===== src/rtl/inst_loader_pkg.sv =====
// Shared types and constants for the instruction-memory byte loader.
// Latency: n/a (declarations only).
// Backpressure: n/a (declarations only).
package inst_loader_pkg;

  typedef enum logic [1:0] {
    ST_IDLE  = 2'd0,
    ST_LOAD  = 2'd1,
    ST_CHECK = 2'd2,
    ST_DONE  = 2'd3
  } state_e;

  localparam int INST_DEPTH_DEFAULT = 14;
  localparam int WORD_BYTES         = 4;
  localparam int ADDR_W             = 32;

endpackage


===== src/rtl/byte_packer.sv =====
// Packs a byte stream big-endian into 32-bit words (first byte -> [31:24]).
// Latency: word_next/word_ready are combinational with the 4th accepted byte.
// Backpressure: none; one byte accepted per enabled cycle, never stalls.
module byte_packer (
  input  logic        clock_in,
  input  logic        reset,
  input  logic        clear,
  input  logic        enable,
  input  logic [7:0]  byte_data,
  output logic [31:0] word_next,
  output logic        word_ready
);

  // Only the first three bytes need storage; the fourth is taken straight
  // from the input so the word is ready on the cycle it arrives.
  logic [23:0] shreg;
  logic [1:0]  byte_idx;

  // Shift accepted bytes in and count position within the word (wraps 3->0).
  always_ff @(posedge clock_in) begin
    if (reset || clear) begin
      shreg    <= 24'd0;
      byte_idx <= 2'd0;
    end else if (enable) begin
      shreg    <= {shreg[15:0], byte_data};
      byte_idx <= byte_idx + 2'd1;
    end
  end

  assign word_next  = {shreg, byte_data};
  assign word_ready = enable && (byte_idx == 2'd3);

endmodule


===== src/rtl/inst_loader.sv =====
// Fills DEPTH instruction words from a byte stream, then flags done; optional trailing XOR check (INST_LOADER_CHECKSUM_EN).
// Latency: mem_we is high the cycle after the edge sampling each word's 4th byte.
// Backpressure: none; accepts one byte per cycle, ignores bytes outside LOAD/CHECK.
module inst_loader
  import inst_loader_pkg::*;
#(
  parameter int DEPTH = INST_DEPTH_DEFAULT,
  parameter int CNT_W = $clog2(DEPTH + 1)
) (
  input  logic             clock_in,
  input  logic             reset,
  input  logic             start,
  input  logic             byte_valid,
  input  logic [7:0]       byte_data,
  output logic             mem_we,
  output logic [31:0]      mem_addr,
  output logic [31:0]      mem_wdata,
  output logic             busy,
  output logic             done,
  output logic [CNT_W-1:0] word_count,
  output logic             chk_err
);

  localparam logic [1:0] S_IDLE  = 2'(ST_IDLE);
  localparam logic [1:0] S_LOAD  = 2'(ST_LOAD);
  localparam logic [1:0] S_CHECK = 2'(ST_CHECK);
  localparam logic [1:0] S_DONE  = 2'(ST_DONE);

  logic [1:0]       state;
  logic [1:0]       state_nxt;
  logic [CNT_W-1:0] word_cnt;   // doubles as the slot index of the next write
  logic             load_en;
  logic             clear_en;
  logic             word_ready;
  logic             last_word;
  logic [31:0]      word_next;

  assign load_en   = (state == S_LOAD) && byte_valid;
  assign clear_en  = ((state == S_IDLE) || (state == S_DONE)) && start;
  assign last_word = word_ready && (word_cnt == CNT_W'(DEPTH - 1));

  byte_packer u_packer (
    .clock_in   (clock_in),
    .reset      (reset),
    .clear      (clear_en),
    .enable     (load_en),
    .byte_data  (byte_data),
    .word_next  (word_next),
    .word_ready (word_ready)
  );

  // Next-state decode; unreachable encodings fall back to IDLE.
  always_comb begin
    state_nxt = state;
    case (state)
      S_IDLE, S_DONE: if (start) state_nxt = S_LOAD;
`ifdef INST_LOADER_CHECKSUM_EN
      S_LOAD:  if (last_word) state_nxt = S_CHECK;
      S_CHECK: if (byte_valid) state_nxt = S_DONE;
`else
      S_LOAD:  if (last_word) state_nxt = S_DONE;
`endif
      default: state_nxt = S_IDLE;
    endcase
  end

  // State, registered status flags, word counter and the write port.
  always_ff @(posedge clock_in) begin
    if (reset) begin
      state     <= S_IDLE;
      busy      <= 1'b0;
      done      <= 1'b0;
      mem_we    <= 1'b0;
      mem_addr  <= 32'd0;
      mem_wdata <= 32'd0;
      word_cnt  <= '0;
    end else begin
      state  <= state_nxt;
      busy   <= (state_nxt == S_LOAD) || (state_nxt == S_CHECK);
      done   <= (state_nxt == S_DONE);
      mem_we <= word_ready;
      if (clear_en) begin
        word_cnt <= '0;
      end else if (word_ready) begin
        word_cnt <= word_cnt + 1'b1;
      end
      if (word_ready) begin
        mem_addr  <= ADDR_W'(word_cnt) << $clog2(WORD_BYTES);
        mem_wdata <= word_next;
      end
    end
  end

  assign word_count = word_cnt;

`ifdef INST_LOADER_CHECKSUM_EN
  logic [7:0] xor_acc;

  // Running XOR of data bytes; the byte received in CHECK is compared to it.
  always_ff @(posedge clock_in) begin
    if (reset || clear_en) begin
      xor_acc <= 8'd0;
      chk_err <= 1'b0;
    end else if (load_en) begin
      xor_acc <= xor_acc ^ byte_data;
    end else if ((state == S_CHECK) && byte_valid) begin
      chk_err <= (byte_data != xor_acc);
    end
  end
`else
  assign chk_err = 1'b0;
`endif

endmodule


===== config.mk =====
export PLATFORM = ihp-sg13g2
export DESIGN_NAME = inst_loader
export DESIGN_NICKNAME = d
export VERILOG_FILES = /design/src/rtl/inst_loader_pkg.sv /design/src/rtl/byte_packer.sv /design/src/rtl/inst_loader.sv
export SDC_FILE = /design/constraint.sdc
export NUM_CORES = 1
export LEC_CHECK = 0
export BUFFER_PORTS_ARGS = -buffer_cell sg13g2_buf_4
export CORE_AREA = 30 30 140 132
export CTS_CLUSTER_SIZE = 5
export DETAILED_ROUTE_END_ITERATION = 6
export DIE_AREA = 0 0 170 162
export GPL_TIMING_DRIVEN = 0
export PLACE_DENSITY = 0.83
export SETUP_SLACK_MARGIN = 0.05
export SKIP_LAST_GASP = 1
export SYNTH_ARGS = -nofsm -noshare
export SYNTH_HDL_FRONTEND = slang
export SYNTH_SLANG_ARGS = --single-unit

===== constraint.sdc =====
create_clock -name clock_in -period 1.4 [get_ports clock_in]
set_clock_uncertainty 0.15 [all_clocks]
set_input_delay 0.07 -clock clock_in [delete_from_list [all_inputs] [get_ports clock_in]]
set_output_delay 0.07 -clock clock_in [all_outputs]
set_load 0.005 [all_outputs]

===== ihp-sg13g2_excerpts/config.mk =====
# Some lines of ihp-sg13g2/config.mk
# A value set with ?= is a default, which the design's own settings replace.
export DONT_USE_CELLS += \
sg13g2_lgcp_1 \
sg13g2_sighold \
sg13g2_slgcp_1 \
sg13g2_dfrbp_2
export CORE_MARGIN ?= 17.5
export PLACE_DENSITY ?= 0.65
export MIN_ROUTING_LAYER    ?= Metal2
export MAX_ROUTING_LAYER    ?= Metal5

===== ihp-sg13g2_excerpts/tech.lef =====
# Some lines of ihp-sg13g2/lef/sg13g2_tech.lef
LAYER Metal2
  TYPE ROUTING ;
  DIRECTION VERTICAL ;
  PITCH 0.48 ;
  WIDTH 0.20 ;
END Metal2
LAYER Metal3
  TYPE ROUTING ;
  DIRECTION HORIZONTAL ;
  PITCH 0.42 ;
  WIDTH 0.20 ;
END Metal3
LAYER Metal4
  TYPE ROUTING ;
  DIRECTION VERTICAL ;
  PITCH 0.48 ;
  WIDTH 0.20 ;
END Metal4
LAYER Metal5
  TYPE ROUTING ;
  DIRECTION HORIZONTAL ;
  PITCH 0.42 ;
  WIDTH 0.20 ;
END Metal5
# Some lines of ihp-sg13g2/lef/sg13g2_stdcell.lef
SITE CoreSite
  CLASS CORE ;
  SIZE 0.48 BY 3.78 ;
END CoreSite

===== ihp-sg13g2_excerpts/setRC.tcl =====
# Some lines of ihp-sg13g2/setRC.tcl
# kohm/um and pF/um, for estimates until the routed wires are extracted.
set_layer_rc -layer Metal2 -resistance 2.53519E-03 -capacitance 1.69121E-04
set_layer_rc -layer Metal3 -resistance 1.54329E-03 -capacitance 1.82832E-04
set_layer_rc -layer Metal4 -resistance 6.31424E-04 -capacitance 1.66454E-04
set_layer_rc -layer Metal5 -resistance 6.84051E-04 -capacitance 8.57431E-05
set_wire_rc -signal -resistance 2.07259E-03 -capacitance 1.73072E-04
set_wire_rc -clock -resistance 2.48603E-03 -capacitance 1.44812E-04

===== ihp-sg13g2_excerpts/cells.lib =====
/* Parts of the Liberty data used for synthesis and timing (excerpt, values as in the source).
   Cells: for some kinds of gate, the type with the most instances after synthesis of the first run.
   It also covers part of the worst setup path after synthesis of the first run. Delay tables are
   given for some arcs of that path, cut to the rows and columns near its slews and loads. Further
   tables are examples, with their first few index points only. Everything else is left out. */
/* ihp-sg13g2/lib/sg13g2_stdcell_typ_1p20V_25C.lib */
library (sg13g2_stdcell_typ_1p20V_25C) {
  delay_model : table_lookup;
  capacitive_load_unit (1,pf);
  leakage_power_unit : "1pW";
  time_unit : "1ns";
  voltage_unit : "1V";
  input_threshold_pct_fall : 50;
  input_threshold_pct_rise : 50;
  nom_temperature : 25;
  nom_voltage : 1.2;
  output_threshold_pct_fall : 50;
  output_threshold_pct_rise : 50;
  slew_lower_threshold_pct_fall : 20;
  slew_lower_threshold_pct_rise : 20;
  slew_upper_threshold_pct_fall : 80;
  slew_upper_threshold_pct_rise : 80;
  operating_conditions (sg13g2_stdcell_typ_1p20V_25C) {
    process : 1;
    temperature : 25;
    voltage : 1.2;
  }
  lu_table_template (TIMING_DELAY_7x7ds1) {
    variable_1 : input_net_transition;
    variable_2 : total_output_net_capacitance;
  }
  power_lut_template (passive_POWER_7x1ds1) {
    variable_1 : input_transition_time;
  }
  cell (sg13g2_a21oi_1) {
    area : 9.072;
    cell_leakage_power : 114.477;
    pin (Y) {
      direction : "output";
      function : "!((A1*A2)+B1)";
      max_capacitance : 0.3;
      timing () {
        related_pin : "A2";
        timing_sense : negative_unate;
        timing_type : combinational;
        cell_rise (TIMING_DELAY_7x7ds1) {
          index_1 ("0.0186, 0.0966");
          index_2 ("0.001, 0.0234");
          values ( \
            "0.0549455, 0.186451", \
            "0.0831245, 0.219637" \
          );
        }
      }
    }
    pin (A1) {
      direction : "input";
      capacitance : 0.00301392;
    }
    pin (A2) {
      direction : "input";
      capacitance : 0.00304949;
    }
    pin (B1) {
      direction : "input";
      capacitance : 0.00287829;
    }
  }
  cell (sg13g2_buf_1) {
    area : 7.2576;
    cell_leakage_power : 110.317;
    pin (X) {
      direction : "output";
      function : "A";
      max_capacitance : 0.3;
    }
    pin (A) {
      direction : "input";
      capacitance : 0.00226339;
    }
  }
  cell (sg13g2_buf_2) {
    area : 9.072;
    pin (X) {
      direction : "output";
      function : "A";
      max_capacitance : 0.6;
      timing () {
        related_pin : "A";
        timing_sense : positive_unate;
        timing_type : combinational;
        cell_fall (TIMING_DELAY_7x7ds1) {
          index_1 ("0.0186, 0.0966");
          index_2 ("0.001, 0.0468");
          values ( \
            "0.0610477, 0.122568", \
            "0.0973287, 0.160149" \
          );
        }
      }
    }
    pin (A) {
      direction : "input";
      capacitance : 0.00261926;
    }
  }
  cell (sg13g2_dfrbpq_1) {
    area : 48.9888;
    cell_leakage_power : 510.516;
    pin (Q) {
      direction : "output";
      function : "IQ";
      max_capacitance : 0.3;
      timing () {
        related_pin : "CLK";
        timing_sense : non_unate;
        timing_type : rising_edge;
        cell_fall (TIMING_DELAY_7x7ds1) {
          index_1 ("0.0186, 0.0966");
          index_2 ("0.001, 0.0234");
          values ( \
            "0.154285, 0.209118", \
            "0.191894, 0.246853" \
          );
        }
      }
    }
    pin (CLK) {
      direction : "input";
      capacitance : 0.00276968;
      internal_power () {
        rise_power (passive_POWER_7x1ds1) {
          index_1 ("0.0186, 0.0966");
          values ( \
            "0.0110468, 0.0106605" \
          );
        }
      }
    }
    pin (D) {
      direction : "input";
      capacitance : 0.00141962;
    }
    pin (RESET_B) {
      direction : "input";
      capacitance : 0.00508666;
    }
    ff (IQ,IQN) {
      clear : "RESET_B'";
      clocked_on : "CLK";
      next_state : "D";
    }
  }
  cell (sg13g2_nand2_1) {
    area : 7.2576;
    cell_leakage_power : 81.2456;
    pin (Y) {
      direction : "output";
      function : "!(A*B)";
      max_capacitance : 0.3;
    }
    pin (A) {
      direction : "input";
      capacitance : 0.00288593;
    }
    pin (B) {
      direction : "input";
      capacitance : 0.00297812;
    }
  }
  cell (sg13g2_nand3b_1) {
    area : 12.7008;
    pin (Y) {
      direction : "output";
      function : "!(!A_N*B*C)";
      max_capacitance : 0.3;
      timing () {
        related_pin : "A_N";
        timing_sense : positive_unate;
        timing_type : combinational;
        cell_fall (TIMING_DELAY_7x7ds1) {
          index_1 ("0.0186, 0.0966");
          index_2 ("0.001, 0.0234, 0.039");
          values ( \
            "0.0761481, 0.214057, 0.307378", \
            "0.107709, 0.245637, 0.339225" \
          );
        }
      }
    }
    pin (A_N) {
      direction : "input";
      capacitance : 0.00222256;
    }
    pin (B) {
      direction : "input";
      capacitance : 0.00297309;
    }
    pin (C) {
      direction : "input";
      capacitance : 0.00298984;
    }
  }
  cell (sg13g2_nor2_1) {
    area : 7.2576;
    cell_leakage_power : 82.9235;
    pin (Y) {
      direction : "output";
      function : "!(A+B)";
      max_capacitance : 0.3;
      timing () {
        related_pin : "B";
        timing_sense : negative_unate;
        timing_type : combinational;
        cell_fall (TIMING_DELAY_7x7ds1) {
          index_1 ("0.0186, 0.0966");
          index_2 ("0.001, 0.0234");
          values ( \
            "0.0219387, 0.0737406", \
            "0.0431965, 0.119781" \
          );
        }
      }
    }
    pin (A) {
      direction : "input";
      capacitance : 0.00304068;
    }
    pin (B) {
      direction : "input";
      capacitance : 0.00291906;
    }
  }
  cell (sg13g2_or2_1) {
    area : 9.072;
    pin (X) {
      direction : "output";
      function : "(A+B)";
      max_capacitance : 0.3;
      timing () {
        related_pin : "A";
        timing_sense : positive_unate;
        timing_type : combinational;
        cell_fall (TIMING_DELAY_7x7ds1) {
          index_1 ("0.0966, 0.174");
          index_2 ("0.001, 0.0234");
          values ( \
            "0.122088, 0.187558", \
            "0.142595, 0.209748" \
          );
        }
      }
    }
    pin (A) {
      direction : "input";
      capacitance : 0.00246875;
    }
    pin (B) {
      direction : "input";
      capacitance : 0.00229712;
    }
  }
}

### Word level (Yosys, flattened, before mapping)

Cells that the tools add are included.

| word-level totals | value |
|---|---|
| input bits | 12 |
| bits in registers | 71 |
| output and inout bits | 72 |

| operators by class | value |
|---|---|
| reduce and logical (&&, ||, !) cells | 10 |
| $add $sub $neg | 2 |
| mux-type cells | 3 |
| equal/unequal tests | 7 |

Operators by type and width:

| operator | count |
|---|---|
| equality test 2 bit, second input constant | 4 |
| adder 4 x 1 -> 4 bit, second input constant | 1 |
| equality test 2 x 1 -> 1 bit, second input constant | 2 |
| equality test 4 bit, second input constant | 1 |
| logical AND 1 bit | 4 |
| 2-to-1 mux 2 bit | 2 |
| case mux 2 bit (2 select lines) | 1 |
| OR reduction 2 bit | 2 |
| logical OR 1 bit | 3 |
| adder 2 x 1 -> 2 bit, second input constant | 1 |
| logical NOT 2 bit | 1 |

### Depth between registers and ports, before layout

Gate-level depths: netlist of the first run.

| logic depth | value |
|---|---|
| depth after elaboration | 8 |
| mapped depth | 6 |
| depth with buffers taken out | 4 |

### Hierarchy

From an unflattened synthesis of the first run, not the netlist that was laid out.

| unflattened totals | value |
|---|---|
| cells, all modules | 347 |
| area total of the unflattened synthesis | 6060.1 um^2 |

Modules (own cells, without submodules):

| module | area each (um^2) | cells an instance | instances |
|---|---|---|---|
| inst_loader | 3719.5 | 224 | 1 |
| byte_packer | 2340.6 | 123 | 1 |

### Worst setup path after synthesis of the first run

Ideal clock, no wire load.

| timing | value |
|---|---|
| kind | register to register |
| from | register, netlist name done |
| to | register mem_addr[2] |
| slack | 0.337 ns |
| period minus slack after synthesis | 1.063 ns |
| path buffers | 2 |
| setup time | 0.124 ns |
| arrival time | 0.790 ns |
| cell stages (with the launch flop) | 7 |
| cells stage by stage | dfrbpq_1 > nand3b_1 > or2_1 > buf_4 > buf_2 > a21oi_1 > nor2_1 |

RTL lines:

| item | RTL line | RTL |
|---|---|---|
| to (signal assigned) | inst_loader.sv:88 | `mem_addr <= ADDR_W'(word_cnt) << $clog2(WORD_BYTES);` |
| to (decl) | inst_loader.sv:16 | `output logic [31:0] mem_addr,` |

### Cells and area after synthesis of the first run, for the excerpt's cell types

Instances and area:

| cell | count | total area (um^2) |
|---|---|---|
| nand2_1 | 120 | 870.9 |
| dfrbpq_1 | 70 | 3429.2 |
| a21oi_1 | 61 | 553.4 |
| buf_1 | 42 | 304.8 |
| nor2_1 | 12 | 87.1 |
| buf_2 | 4 | 36.3 |
| nand3b_1 | 1 | 12.7 |
| or2_1 | 1 | 9.1 |
| types not in the excerpt (13) | 28 | 346.5 |
| total | 339 | 5650.0 |

### Cell delays on the worst setup path before layout of the first run

Ideal clock, no wire load.

| start of the path | value |
|---|---|
| kind | register to register |
| launch clock arrival | 0.0000 ns |

Arc by arc:

| cell | pins | edges | input transition (ns) | fanout | load (pF) | cell delay (ns) |
|---|---|---|---|---|---|---|
| dfrbpq_1 | CLK->Q | rise->fall | 0.0000 | 5 | 0.0186 | 0.1882 |
| nand3b_1 | A_N->Y | fall->fall | 0.0648 | 4 | 0.0112 | 0.1574 |
| or2_1 | A->X | fall->fall | 0.1211 | 1 | 0.0036 | 0.1361 |
| buf_4 | A->X | fall->fall | 0.0314 | 10 | 0.0278 | 0.0872 |
| buf_2 | A->X | fall->fall | 0.0362 | 10 | 0.0287 | 0.1067 |
| a21oi_1 | A2->Y | fall->rise | 0.0562 | 1 | 0.0030 | 0.0804 |
| nor2_1 | B->Y | rise->fall | 0.0576 | 1 | 0.0014 | 0.0338 |

| at the end point | value |
|---|---|
| arrival time | 0.7898 ns |
| data required time | 1.1264 ns |
| slack | 0.3366 ns |

==> results.json, run 1 <==
{
  "area.sequential_sq_um": 3430,
  "switching_share_pct": 15.1,
  "portBuffers": 54,
  "drv_fanout": 1,
  "cp_common_cell": "buf_4",
  "cp_top_family": "buffers and inverters",
  "insertion_delay_ns": 0.33,
  "min_from": "byte_data[2]",
  "fmax_mhz": 777,
  "clkSinkCount": 70,
  "wl_metal4_um": 159,
  "grt_pass1_wl_mm": 18.9,
  "die_w_um": 170,
  "wl_per_cell_um": 22.9,
  "multi_input_comb_area_sq_um": 1740,
  "hp-class": "in2reg",
  "cp_slowest_stage_delay_ns": 0.21,
  "drtIter0Drc": 153,
  "worstSetupPathType": "reg2reg",
  "drv_cap": 0,
  "nets": 555,
  "vias": 2612,
  "rr_worst_depth": 8,
  "cp-startpoint": "done$_SDFF_PP0_",
  "violations": "fanout limit",
  "switchingPower_w": 0.000652,
  "reg2reg_to": "mem_wdata[20]$_SDFFE_PP0P_",
  "grt_pass1_vias": 2669,
  "endpoint": "mem_wdata[20]$_SDFFE_PP0P_",
  "layout_min_cycle_time_ns": 1.29,
  "avgSynthCellArea_sq_um": 16.7,
  "netlist_area_sq_um": 5650,
  "dieArea_sq_um": 27500,
  "cp_slowest_cell": "dfrbpq_2",
  "power_density_nw_per_um2": 538,
  "drive_above_1_share_pct": 17.4,
  "ctsHtreeMaxLevel": 4,
  "yosys-mux-area-fraction_pct": 0,
  "synth_cells": 339,
  "synth-seq-cells": 70,
  "area_growth_pct": 42.2,
  "finalSetupViolations": 0,
  "p_clk_share_pct": 33.0,
  "final.period_utilization_pct": 92.0,
  "rsz0062_at_grt": "yes",
  "drc": 0,
  "crit_cells": 8,
  "synth-simple-area-share_pct": 18.8,
  "cts_buffers": 17,
  "yosys_warnings": 1,
  "clock_path_buffers": 2,
  "internal_power_w": 0.00367,
  "regToRegSetupSlack_ns": 0.11,
  "hold_ws_ns": 0.144,
  "synth_compound_area_share_pct": 10.2,
  "ios": 84,
  "ant_nets": 0,
  "worstMarginPinSlew_ns": 0.231,
  "drv_slew": 0,
  "crit_path_start_kind": "register",
  "fp.dieH_um": 162,
  "antenna_found_initial": 0,
  "p_seq_share_pct": 63.1,
  "diodes": 0,
  "dp_hpwl_mm": 10.1,
  "end_kind": "register",
  "status": "finished with violations",
  "slew_headroom_pct": 90.8,
  "totalWireLength_mm": 12.6,
  "peakVddDrop_v": 0.00709,
  "grt-ovfl-total": 0,
  "p_total_w": 0.00432,
  "metal3_length_mm": 4.99,
  "grt_max_degree": 17,
  "layout.cells.most_common_list": "nand2_1 (120), tiehi (70), dfrbpq_1 (68)",
  "globalplace.congestion": 0.517,
  "p_leak_nw": 220,
  "path_cells": "nand3b_1 > or2_1 > buf_4 > buf_4 > buf_2 > buf_4 > nand2_1 > a21oi_1",
  "core_area_sq_um": 10800,
  "combPwrFrac_pct": 3.9,
  "worstPathRequired_ns": 1.45,
  "cp_num_buf_inv": 4,
  "worstPathArrival_ns": 1.33,
  "ys_seq_area_share_pct": 60.7,
  "final_common_cell": "nand2_1",
  "ys_types": 21,
  "row_count": 26,
  "cts_tree": "built",
  "synth_flop_cell": "dfrbpq_1",
  "synth-xor-area-share_pct": 1.80,
  "drt_first_pass_iters": 4,
  "vias_per_cell": 4.74,
  "wl_metal2_mm": 7.46,
  "rr_startpoint": "done$_SDFF_PP0_",
  "track_usage_pct": 6.25,
  "fillers": 496,
  "synth_comb_area_leader": "simple AND/OR/NAND/NOR gates",
  "final_hold_viol_count": 0,
  "initial_core_util_pct": 52.5,
  "taps": 0,
  "clockRootBuffer": "buf_4",
  "cp_max_fo": 8,
  "clk_pin_slew_ns": 0.03
}
## Yosys cell counts, types with 2 or more instances
master / instances / area, sq um
buf_1: 42 / 305
nor2_1: 12 / 87.1
a21oi_1: 61 / 553
dfrbpq_1: 70 / 3430
buf_2: 4 / 36.3
inv_1: 5 / 27.2
buf_4: 2 / 29.0
xnor2_1: 7 / 102
buf_8: 3 / 70.8
nand2_1: 120 / 871
nor3_1: 3 / 27.2
## worst reg2reg max path, stage delays in order, from the launching register on
cell and delay [ns]:
dfrbpq_2 0.21, nand3b_1 0.11, or2_1 0.10, buf_4 0.09, buf_4 0.11, buf_2 0.11
buf_4 0.12, nand2_1 0.06, a21oi_1 0.09
## worst min-delay path by stage
stage	endpoint	slack, ns	cells after the start
after global placement	state[0]$_SDFF_PP0_	0.08	2
after global routing	mem_wdata[1]$_SDFFE_PP0P_	0.13	4
final	u_packer.shreg[2]$_SDFFE_PP0P_	0.14	4
after detailed placement	state[0]$_SDFF_PP0_	0.09	2
after CTS	u_packer.shreg[2]$_SDFFE_PP0P_	0.14	4
after floorplan	state[0]$_SDFF_PP0_	-0.02	1
## cell families after synthesis
| group | after synthesis |
|---|---|
| AOI/OAI and AO/OA | 63 |
| xor gates and xnor gates | 7 |
| DFF | 70 |
| buffers and inverters | 56 |
| and+or+nand+nor | 141 |
| other | 2 |
## state kept, by name, summed over array words and instances, names as in the netlist
register           count
done                   1
u_packer.shreg        24
state                  1
mem_wdata             32
mem_addr               4
busy                   1
u_packer.byte_idx      2
mem_we                 1
word_count             4
## layer usage
layer,vias to the layer above,part of all wire [%],global-route usage [%]
Metal3,45,40,9.47
Metal5,-,0,0
Metal2,1135,59,16.3
Metal4,0,1.3,0
Metal1,1432,-,-
## power groups by stage
stage | clock, W | combinational [W] | sequential [W]
2_1_floorplan | 0 | 0.0000823 | 0.00275
3_3_place_gp | 0 | 0.000120 | 0.00275
3_5_place_dp | 0 | 0.000130 | 0.00275
4_1_cts | 0.00145 | 0.000154 | 0.00272
5_1_grt | 0.00153 | 0.000190 | 0.00272
6_report | 0.00143 | 0.000170 | 0.00273
## metrics by stage
step | setup slack (ns) | TNS, ns | utilization, % | area [sq um] | instances
final | 0.112 | 0 | 74.7 | 8030 | 551
after global routing | 0.0175 | 0 | 74.7 | 8030 | 551
after CTS | 0.0742 | 0 | 74.1 | 7970 | 550
after detailed placement | -0.226 | -4.93 | 67.7 | 7280 | 510
after global placement | 0.195 | 0 | 66.4 | 7140 | 490
after floorplan | 0.337 | 0 | - | 6350 | 436
## cell type report
cell class / instances / area share [%]
sequential: 70 / 42.7
multi-input combinational: 211 / 21.6
timing repair buffer: 88 / 15.3
tie: 99 / 8.94
buffer: 51 / 5.49
clock buffer: 17 / 4.88
clock inverter: 10 / 0.678
inverter: 5 / 0.339
## timing repair
action / CTS / global route
pin swaps: 1 / 1
hold buffers: 12 / 0
setup endpoints to repair: 46 / 43
setup buffers: 1 / 1
hold endpoints to repair: 28 / 0
resized for setup: 15 / 11
(Power assumes the default switching activity.)
==> run 2: changes to the inputs <==
RECOVER_POWER = 100   (was default)
==> results.json, run 2 (same netlist as run 1, synthesis figures left out) <==
{
  "rsz0062_at_grt": "yes",
  "rr_worst_depth": 8,
  "clkSinkCount": 70,
  "min_path_cells": 2,
  "antenna_found_initial": 0,
  "taps": 0,
  "worstSetupPathType": "reg2reg",
  "drc": 0,
  "status": "finished with violations",
  "hold_ws_ns": 0.143,
  "worstPathArrival_ns": 1.35,
  "portBuffers": 54,
  "ctsHtreeMaxLevel": 4,
  "track_usage_pct": 6.25,
  "fp.dieH_um": 162,
  "p_leak_nw": 215,
  "grt_pass1_wl_mm": 18.9,
  "end_kind": "register",
  "drv_cap": 0,
  "wl_per_cell_um": 23.1,
  "endpoint": "mem_wdata[1]$_SDFFE_PP0P_",
  "drt_first_pass_iters": 4,
  "violations": "fanout limit",
  "drv_slew": 0,
  "reg2reg_to": "mem_wdata[1]$_SDFFE_PP0P_",
  "cp_max_fo": 8,
  "final_hold_viol_count": 0,
  "clockRootBuffer": "buf_4",
  "area_growth_pct": 41.3,
  "diodes": 0,
  "vias": 2642,
  "ant_nets": 0,
  "die_w_um": 170,
  "dieArea_sq_um": 27500,
  "post-route-worst-setup-slack_ns": 0.104,
  "cts_buffers": 17,
  "row_count": 26,
  "finalSetupViolations": 0,
  "drv_fanout": 1,
  "layout_min_cycle_time_ns": 1.30,
  "crit_path_start_kind": "register",
  "power_density_nw_per_um2": 541,
  "drtIter0Drc": 130,
  "fmax_mhz": 772,
  "pre_cts_ws_ns": -0.226,
  "vias_per_cell": 4.79,
  "cp-startpoint": "done$_SDFF_PP0_",
  "worstPathRequired_ns": 1.46,
  "regToRegSetupSlack_ns": 0.10,
  "grt_max_degree": 17,
  "dp_hpwl_mm": 10.1,
  "layout.cells.most_common_list": "nand2_1 (120), tiehi (70), dfrbpq_1 (68)",
  "slew_headroom_pct": 90.9,
  "ios": 84,
  "totalWireLength_mm": 12.7,
  "insertion_delay_ns": 0.33,
  "drive_above_1_share_pct": 9.26,
  "final.period_utilization_pct": 92.5,
  "final_common_cell": "nand2_1",
  "initial_core_util_pct": 52.5,
  "largest_reg_flops": 32,
  "reg_top3": "mem_wdata (32), u_packer.shreg (24)",
  "core_area_sq_um": 10800,
  "clk_pin_slew_ns": 0.03,
  "clock_path_buffers": 2,
  "grt-ovfl-total": 0,
  "worstMarginPinSlew_ns": 0.229,
  "cts_tree": "built",
  "regMostFlops": "mem_wdata",
  "grt_pass1_vias": 2669,
  "rr_startpoint": "done$_SDFF_PP0_",
  "globalplace.congestion": 0.517,
  "hp-class": "reg2reg",
  "fillers": 500,
  "nets": 555,
  "peakVddDrop_v": 0.0127
}
-- run 2: changes by cell type in the layout (fill, tap and decap cells not counted) --
cell and delta:
buf_4 -43, buf_2 -1, buf_1 +6, dlygate4sd2_1 +38
nor4_1 +1, nor4_2 -1
-- run 2: worst min-delay path by stage --
stage	start	to	slack, ns
2_1_floorplan	reset	state[0]$_SDFF_PP0_	-0.02
3_5_place_dp	reset	state[0]$_SDFF_PP0_	0.09
3_3_place_gp	reset	state[0]$_SDFF_PP0_	0.08
4_1_cts	byte_data[2]	u_packer.shreg[2]$_SDFFE_PP0P_	0.14
5_1_grt	byte_data[1]	mem_wdata[1]$_SDFFE_PP0P_	0.13
6_report	u_packer.shreg[19]$_SDFFE_PP0P_	mem_wdata[27]$_SDFFE_PP0P_	0.14
-- run 2: layer usage --
metal | track usage, % | routed length [um] | vias to the layer above
Metal5 | 0 | 7 | -
Metal4 | 0 | 136 | 2
Metal3 | 9.47 | 5060 | 52
Metal2 | 16.3 | 7520 | 1160
Metal1 | - | - | 1428
-- run 2: worst max-delay path, cell delays in order (launching register included) --
cell      delay, ns
dfrbpq_2       0.21
nand3b_1       0.17
or2_1          0.14
buf_4          0.08
buf_4          0.09
buf_2          0.09
buf_2          0.12
nand2_1        0.07
a21oi_1        0.06
-- run 2: cell type report --
cell class                 instances  area, sq um  area share (%)
timing repair buffer              88         1200            15.0
sequential                        70         3430            43.0
inverter                           5         27.2           0.341
tie                               99          719            9.00
multi-input combinational        211         1730            21.6
clock buffer                      17          392            4.91
clock inverter                    10         54.4           0.682
buffer                            51          437            5.48
-- run 2: power by group --
group	switching [W]	total, W	internal [W]
clock	0.000542	0.00142	0.000881
combinational	0.000100	0.000170	0.0000692
sequential	0.00000620	0.00273	0.00272
-- run 2: what timing repair did --
action / CTS / global route
gates cloned: 0 / 0
hold buffers: 12 / 0
resized for setup: 15 / 11
setup endpoints to repair: 46 / 43
endpoints found under the hold margin: 28 / 0
pin swaps: 1 / 1
setup buffers: 1 / 1
-- run 2: stage by stage --
step,std cells,util (%),setup TNS [ns],total power [W],cell area (sq um)
finish,551,74.2,0,0.00432,7990
floorplan,436,-,0,0.00283,6350
global placement,490,66.4,0,0.00287,7140
CTS,550,74.1,0,0.00433,7970
global route,551,74.2,0,0.00444,7990
detailed placement,510,67.7,-4.93,0.00288,7280
==> run 3: changes to the inputs <==
ABC_AREA = 1   (was default)
==> results.json, run 3 <==
{
  "finalSetupViolations": 0,
  "drive_above_1_share_pct": 8.90,
  "routed.top_layer": "Metal4",
  "drv_cap": 0,
  "wl_metal4_um": 323,
  "end_kind": "register",
  "ys_top_cells_by_area": "dfrbpq_1 (61%), a21oi_1 (7.2%), nor2_1 (6.6%)",
  "final.period_utilization_pct": 92.9,
  "largest_reg_flops": 32,
  "power_density_nw_per_um2": 544,
  "dieArea_sq_um": 27500,
  "layout_min_cycle_time_ns": 1.30,
  "layout.cells.most_common_list": "tiehi (70), dfrbpq_1 (69), buf_1 (57)",
  "clkSinkCount": 70,
  "drtIter0Drc": 129,
  "final_hold_viol_count": 0,
  "crit_path_start_kind": "register",
  "regMostFlops": "mem_wdata",
  "yosysTopAreaCellShare_pct": 60.9,
  "yosys-mux-area-fraction_pct": 0,
  "design_area_sq_um": 7970,
  "regToRegSetupSlack_ns": 0.1,
  "area_growth_pct": 41.5,
  "final_common_cell": "tiehi",
  "cp-startpoint": "done$_SDFF_PP0_",
  "vias_per_cell": 4.81,
  "row_count": 26,
  "core_area_sq_um": 10800,
  "ys_seq_area_share_pct": 60.9,
  "synth-xor-area-share_pct": 0.515,
  "synth_flop_cell": "dfrbpq_1",
  "synth_cells": 348,
  "drv_slew": 0,
  "grt_pass1_wl_mm": 19.4,
  "nets": 566,
  "portBuffers": 54,
  "taps": 0,
  "rsz0062_at_grt": "no",
  "fmax_mhz": 769,
  "initial_core_util_pct": 52.4,
  "reg_top3": "mem_wdata (32), u_packer.shreg (24)",
  "slew_headroom_pct": 92.4,
  "wl_per_cell_um": 22.5,
  "metal3_length_mm": 5.20,
  "diodes": 0,
  "synth_largest_area_cell": "dfrbpq_1",
  "rr_worst_depth": 9,
  "clockRootBuffer": "buf_4",
  "grt-ovfl-total": 0,
  "endpoint": "u_packer.shreg[15]$_SDFFE_PP0P_",
  "grt_pass1_vias": 2836,
  "worstSetupPathType": "reg2reg",
  "hold_ws_ns": 0.124,
  "clk_pin_slew_ns": 0.03,
  "hp-class": "in2reg",
  "ys_types": 21,
  "totalWireLength_mm": 12.6,
  "ctsHtreeMaxLevel": 4,
  "avgSynthCellArea_sq_um": 16.2,
  "worstPathRequired_ns": 1.45,
  "rr_startpoint": "done$_SDFF_PP0_",
  "reg2reg_to": "u_packer.shreg[15]$_SDFFE_PP0P_",
  "drc": 0,
  "yosys_warnings": 1,
  "drt_first_pass_iters": 4,
  "wl_metal2_mm": 7.10,
  "cts_tree": "built",
  "track_usage_pct": 6.35,
  "synth_commonest_cells": "dfrbpq_1 (70), nor2_1 (51), a21oi_1 (45)",
  "worstPathArrival_ns": 1.35,
  "grt_max_degree": 17,
  "status": "finished with violations",
  "cts_buffers": 17,
  "peakVddDrop_v": 0.0101,
  "drv_fanout": 1,
  "synth_most_common_cell": "dfrbpq_1",
  "synth_comb_area_leader": "simple AND/OR/NAND/NOR gates",
  "p_leak_nw": 221,
  "cp_max_fo": 8,
  "synth_compound_area_share_pct": 13.3,
  "dpl_cell_area_sq_um": 7260,
  "netlist_area_sq_um": 5630,
  "antenna_found_initial": 0,
  "ant_nets": 0,
  "clock_path_buffers": 2,
  "fp.dieH_um": 162,
  "dp_hpwl_mm": 10.0,
  "worstMarginPinSlew_ns": 0.190,
  "synth-simple-area-share_pct": 14.4,
  "violations": "fanout limit",
  "synth-seq-cells": 70,
  "globalplace.congestion": 0.514,
  "insertion_delay_ns": 0.33,
  "ios": 84,
  "die_w_um": 170,
  "vias": 2702,
  "post-route-util_pct": 74.1
}
## run 3: cell types whose count changed after synthesis, moves of 3 or more
cell / previous run / this run
a21oi_1: 61 / 45
nand3_1: 0 / 26
inv_1: 5 / 41
xnor2_1: 7 / 2
nand2_1: 120 / 17
nor2_1: 12 / 51
o21ai_1: 0 / 36
buf_8: 3 / 0
## run 3: critical path, cell delays in order, from the launching register on
cell and delay (ns):
dfrbpq_2 0.21, inv_1 0.06, nand3_1 0.04, buf_1 0.13, buf_2 0.12, buf_4 0.12
buf_2 0.11, buf_8 0.09, a21oi_1 0.07, nor2_1 0.07
## run 3: report_power, final
part | internal, W | switching [W] | total (W)
clock network | 0.000881 | 0.000550 | 0.00143
registers | 0.00272 | 0.00000498 | 0.00272
logic | 0.0000746 | 0.000108 | 0.000182
## run 3: cell type report
class	instances	area, sq um
buffer	49	379
clock buffer	17	392
clock inverter	10	54.4
fill	476	2780
inverter	41	223
multi-input combinational	186	1590
sequential	70	3430
tie	99	719
timing repair buffer	90	1180
## run 3: per-stage QoR
stage	instances	power, W	setup WS (ns)	setup TNS, ns
after CTS	559	0.00435	0.0548	0
final	562	0.00434	0.0988	0
after global routing	562	0.00446	0.0150	0
after detailed placement	518	0.00289	-0.109	-1.91
after global placement	499	0.00288	0.112	0
after floorplan	445	0.00284	0.317	0
## run 3: timing repair
item | 4_1_cts | 5_1_grt
gates resized for setup | 6 | 14
gates cloned | 0 | 0
hold buffers | 11 | 0
setup buffers | 3 | 3
endpoints found under the setup margin | 35 | 53
pin swaps | 1 | 1
endpoints found under the hold margin | 27 | 0
## run 3: worst min path at each step
stage                     cells after the start  slack (ns)  start                       end
final                                         3        0.12  reset  mem_addr[2]$_SDFFE_PP0P_
after floorplan                               1       -0.03  reset           done$_SDFF_PP0_
after detailed placement                      2        0.08  reset  mem_addr[2]$_SDFFE_PP0P_
after CTS                                     3        0.10  reset  mem_addr[2]$_SDFFE_PP0P_
after global placement                        2        0.07  reset  mem_addr[2]$_SDFFE_PP0P_
after global routing                          3        0.12  reset  mem_addr[2]$_SDFFE_PP0P_
## run 3: routing by layer
metal   up-vias  track usage (%)
Metal1     1464                -
Metal2     1182             16.5
Metal5        -                0
Metal3       56             9.57
Metal4        0           0.0973
## run 3: kinds of logic after synthesis
kind of cell           count (synthesis)
buffers and inverters                 90
flip-flops                            70
other                                  2
XOR/XNOR                               2
AO/OA/AOI/OAI                         82
AND/OR/NAND/NOR                      102
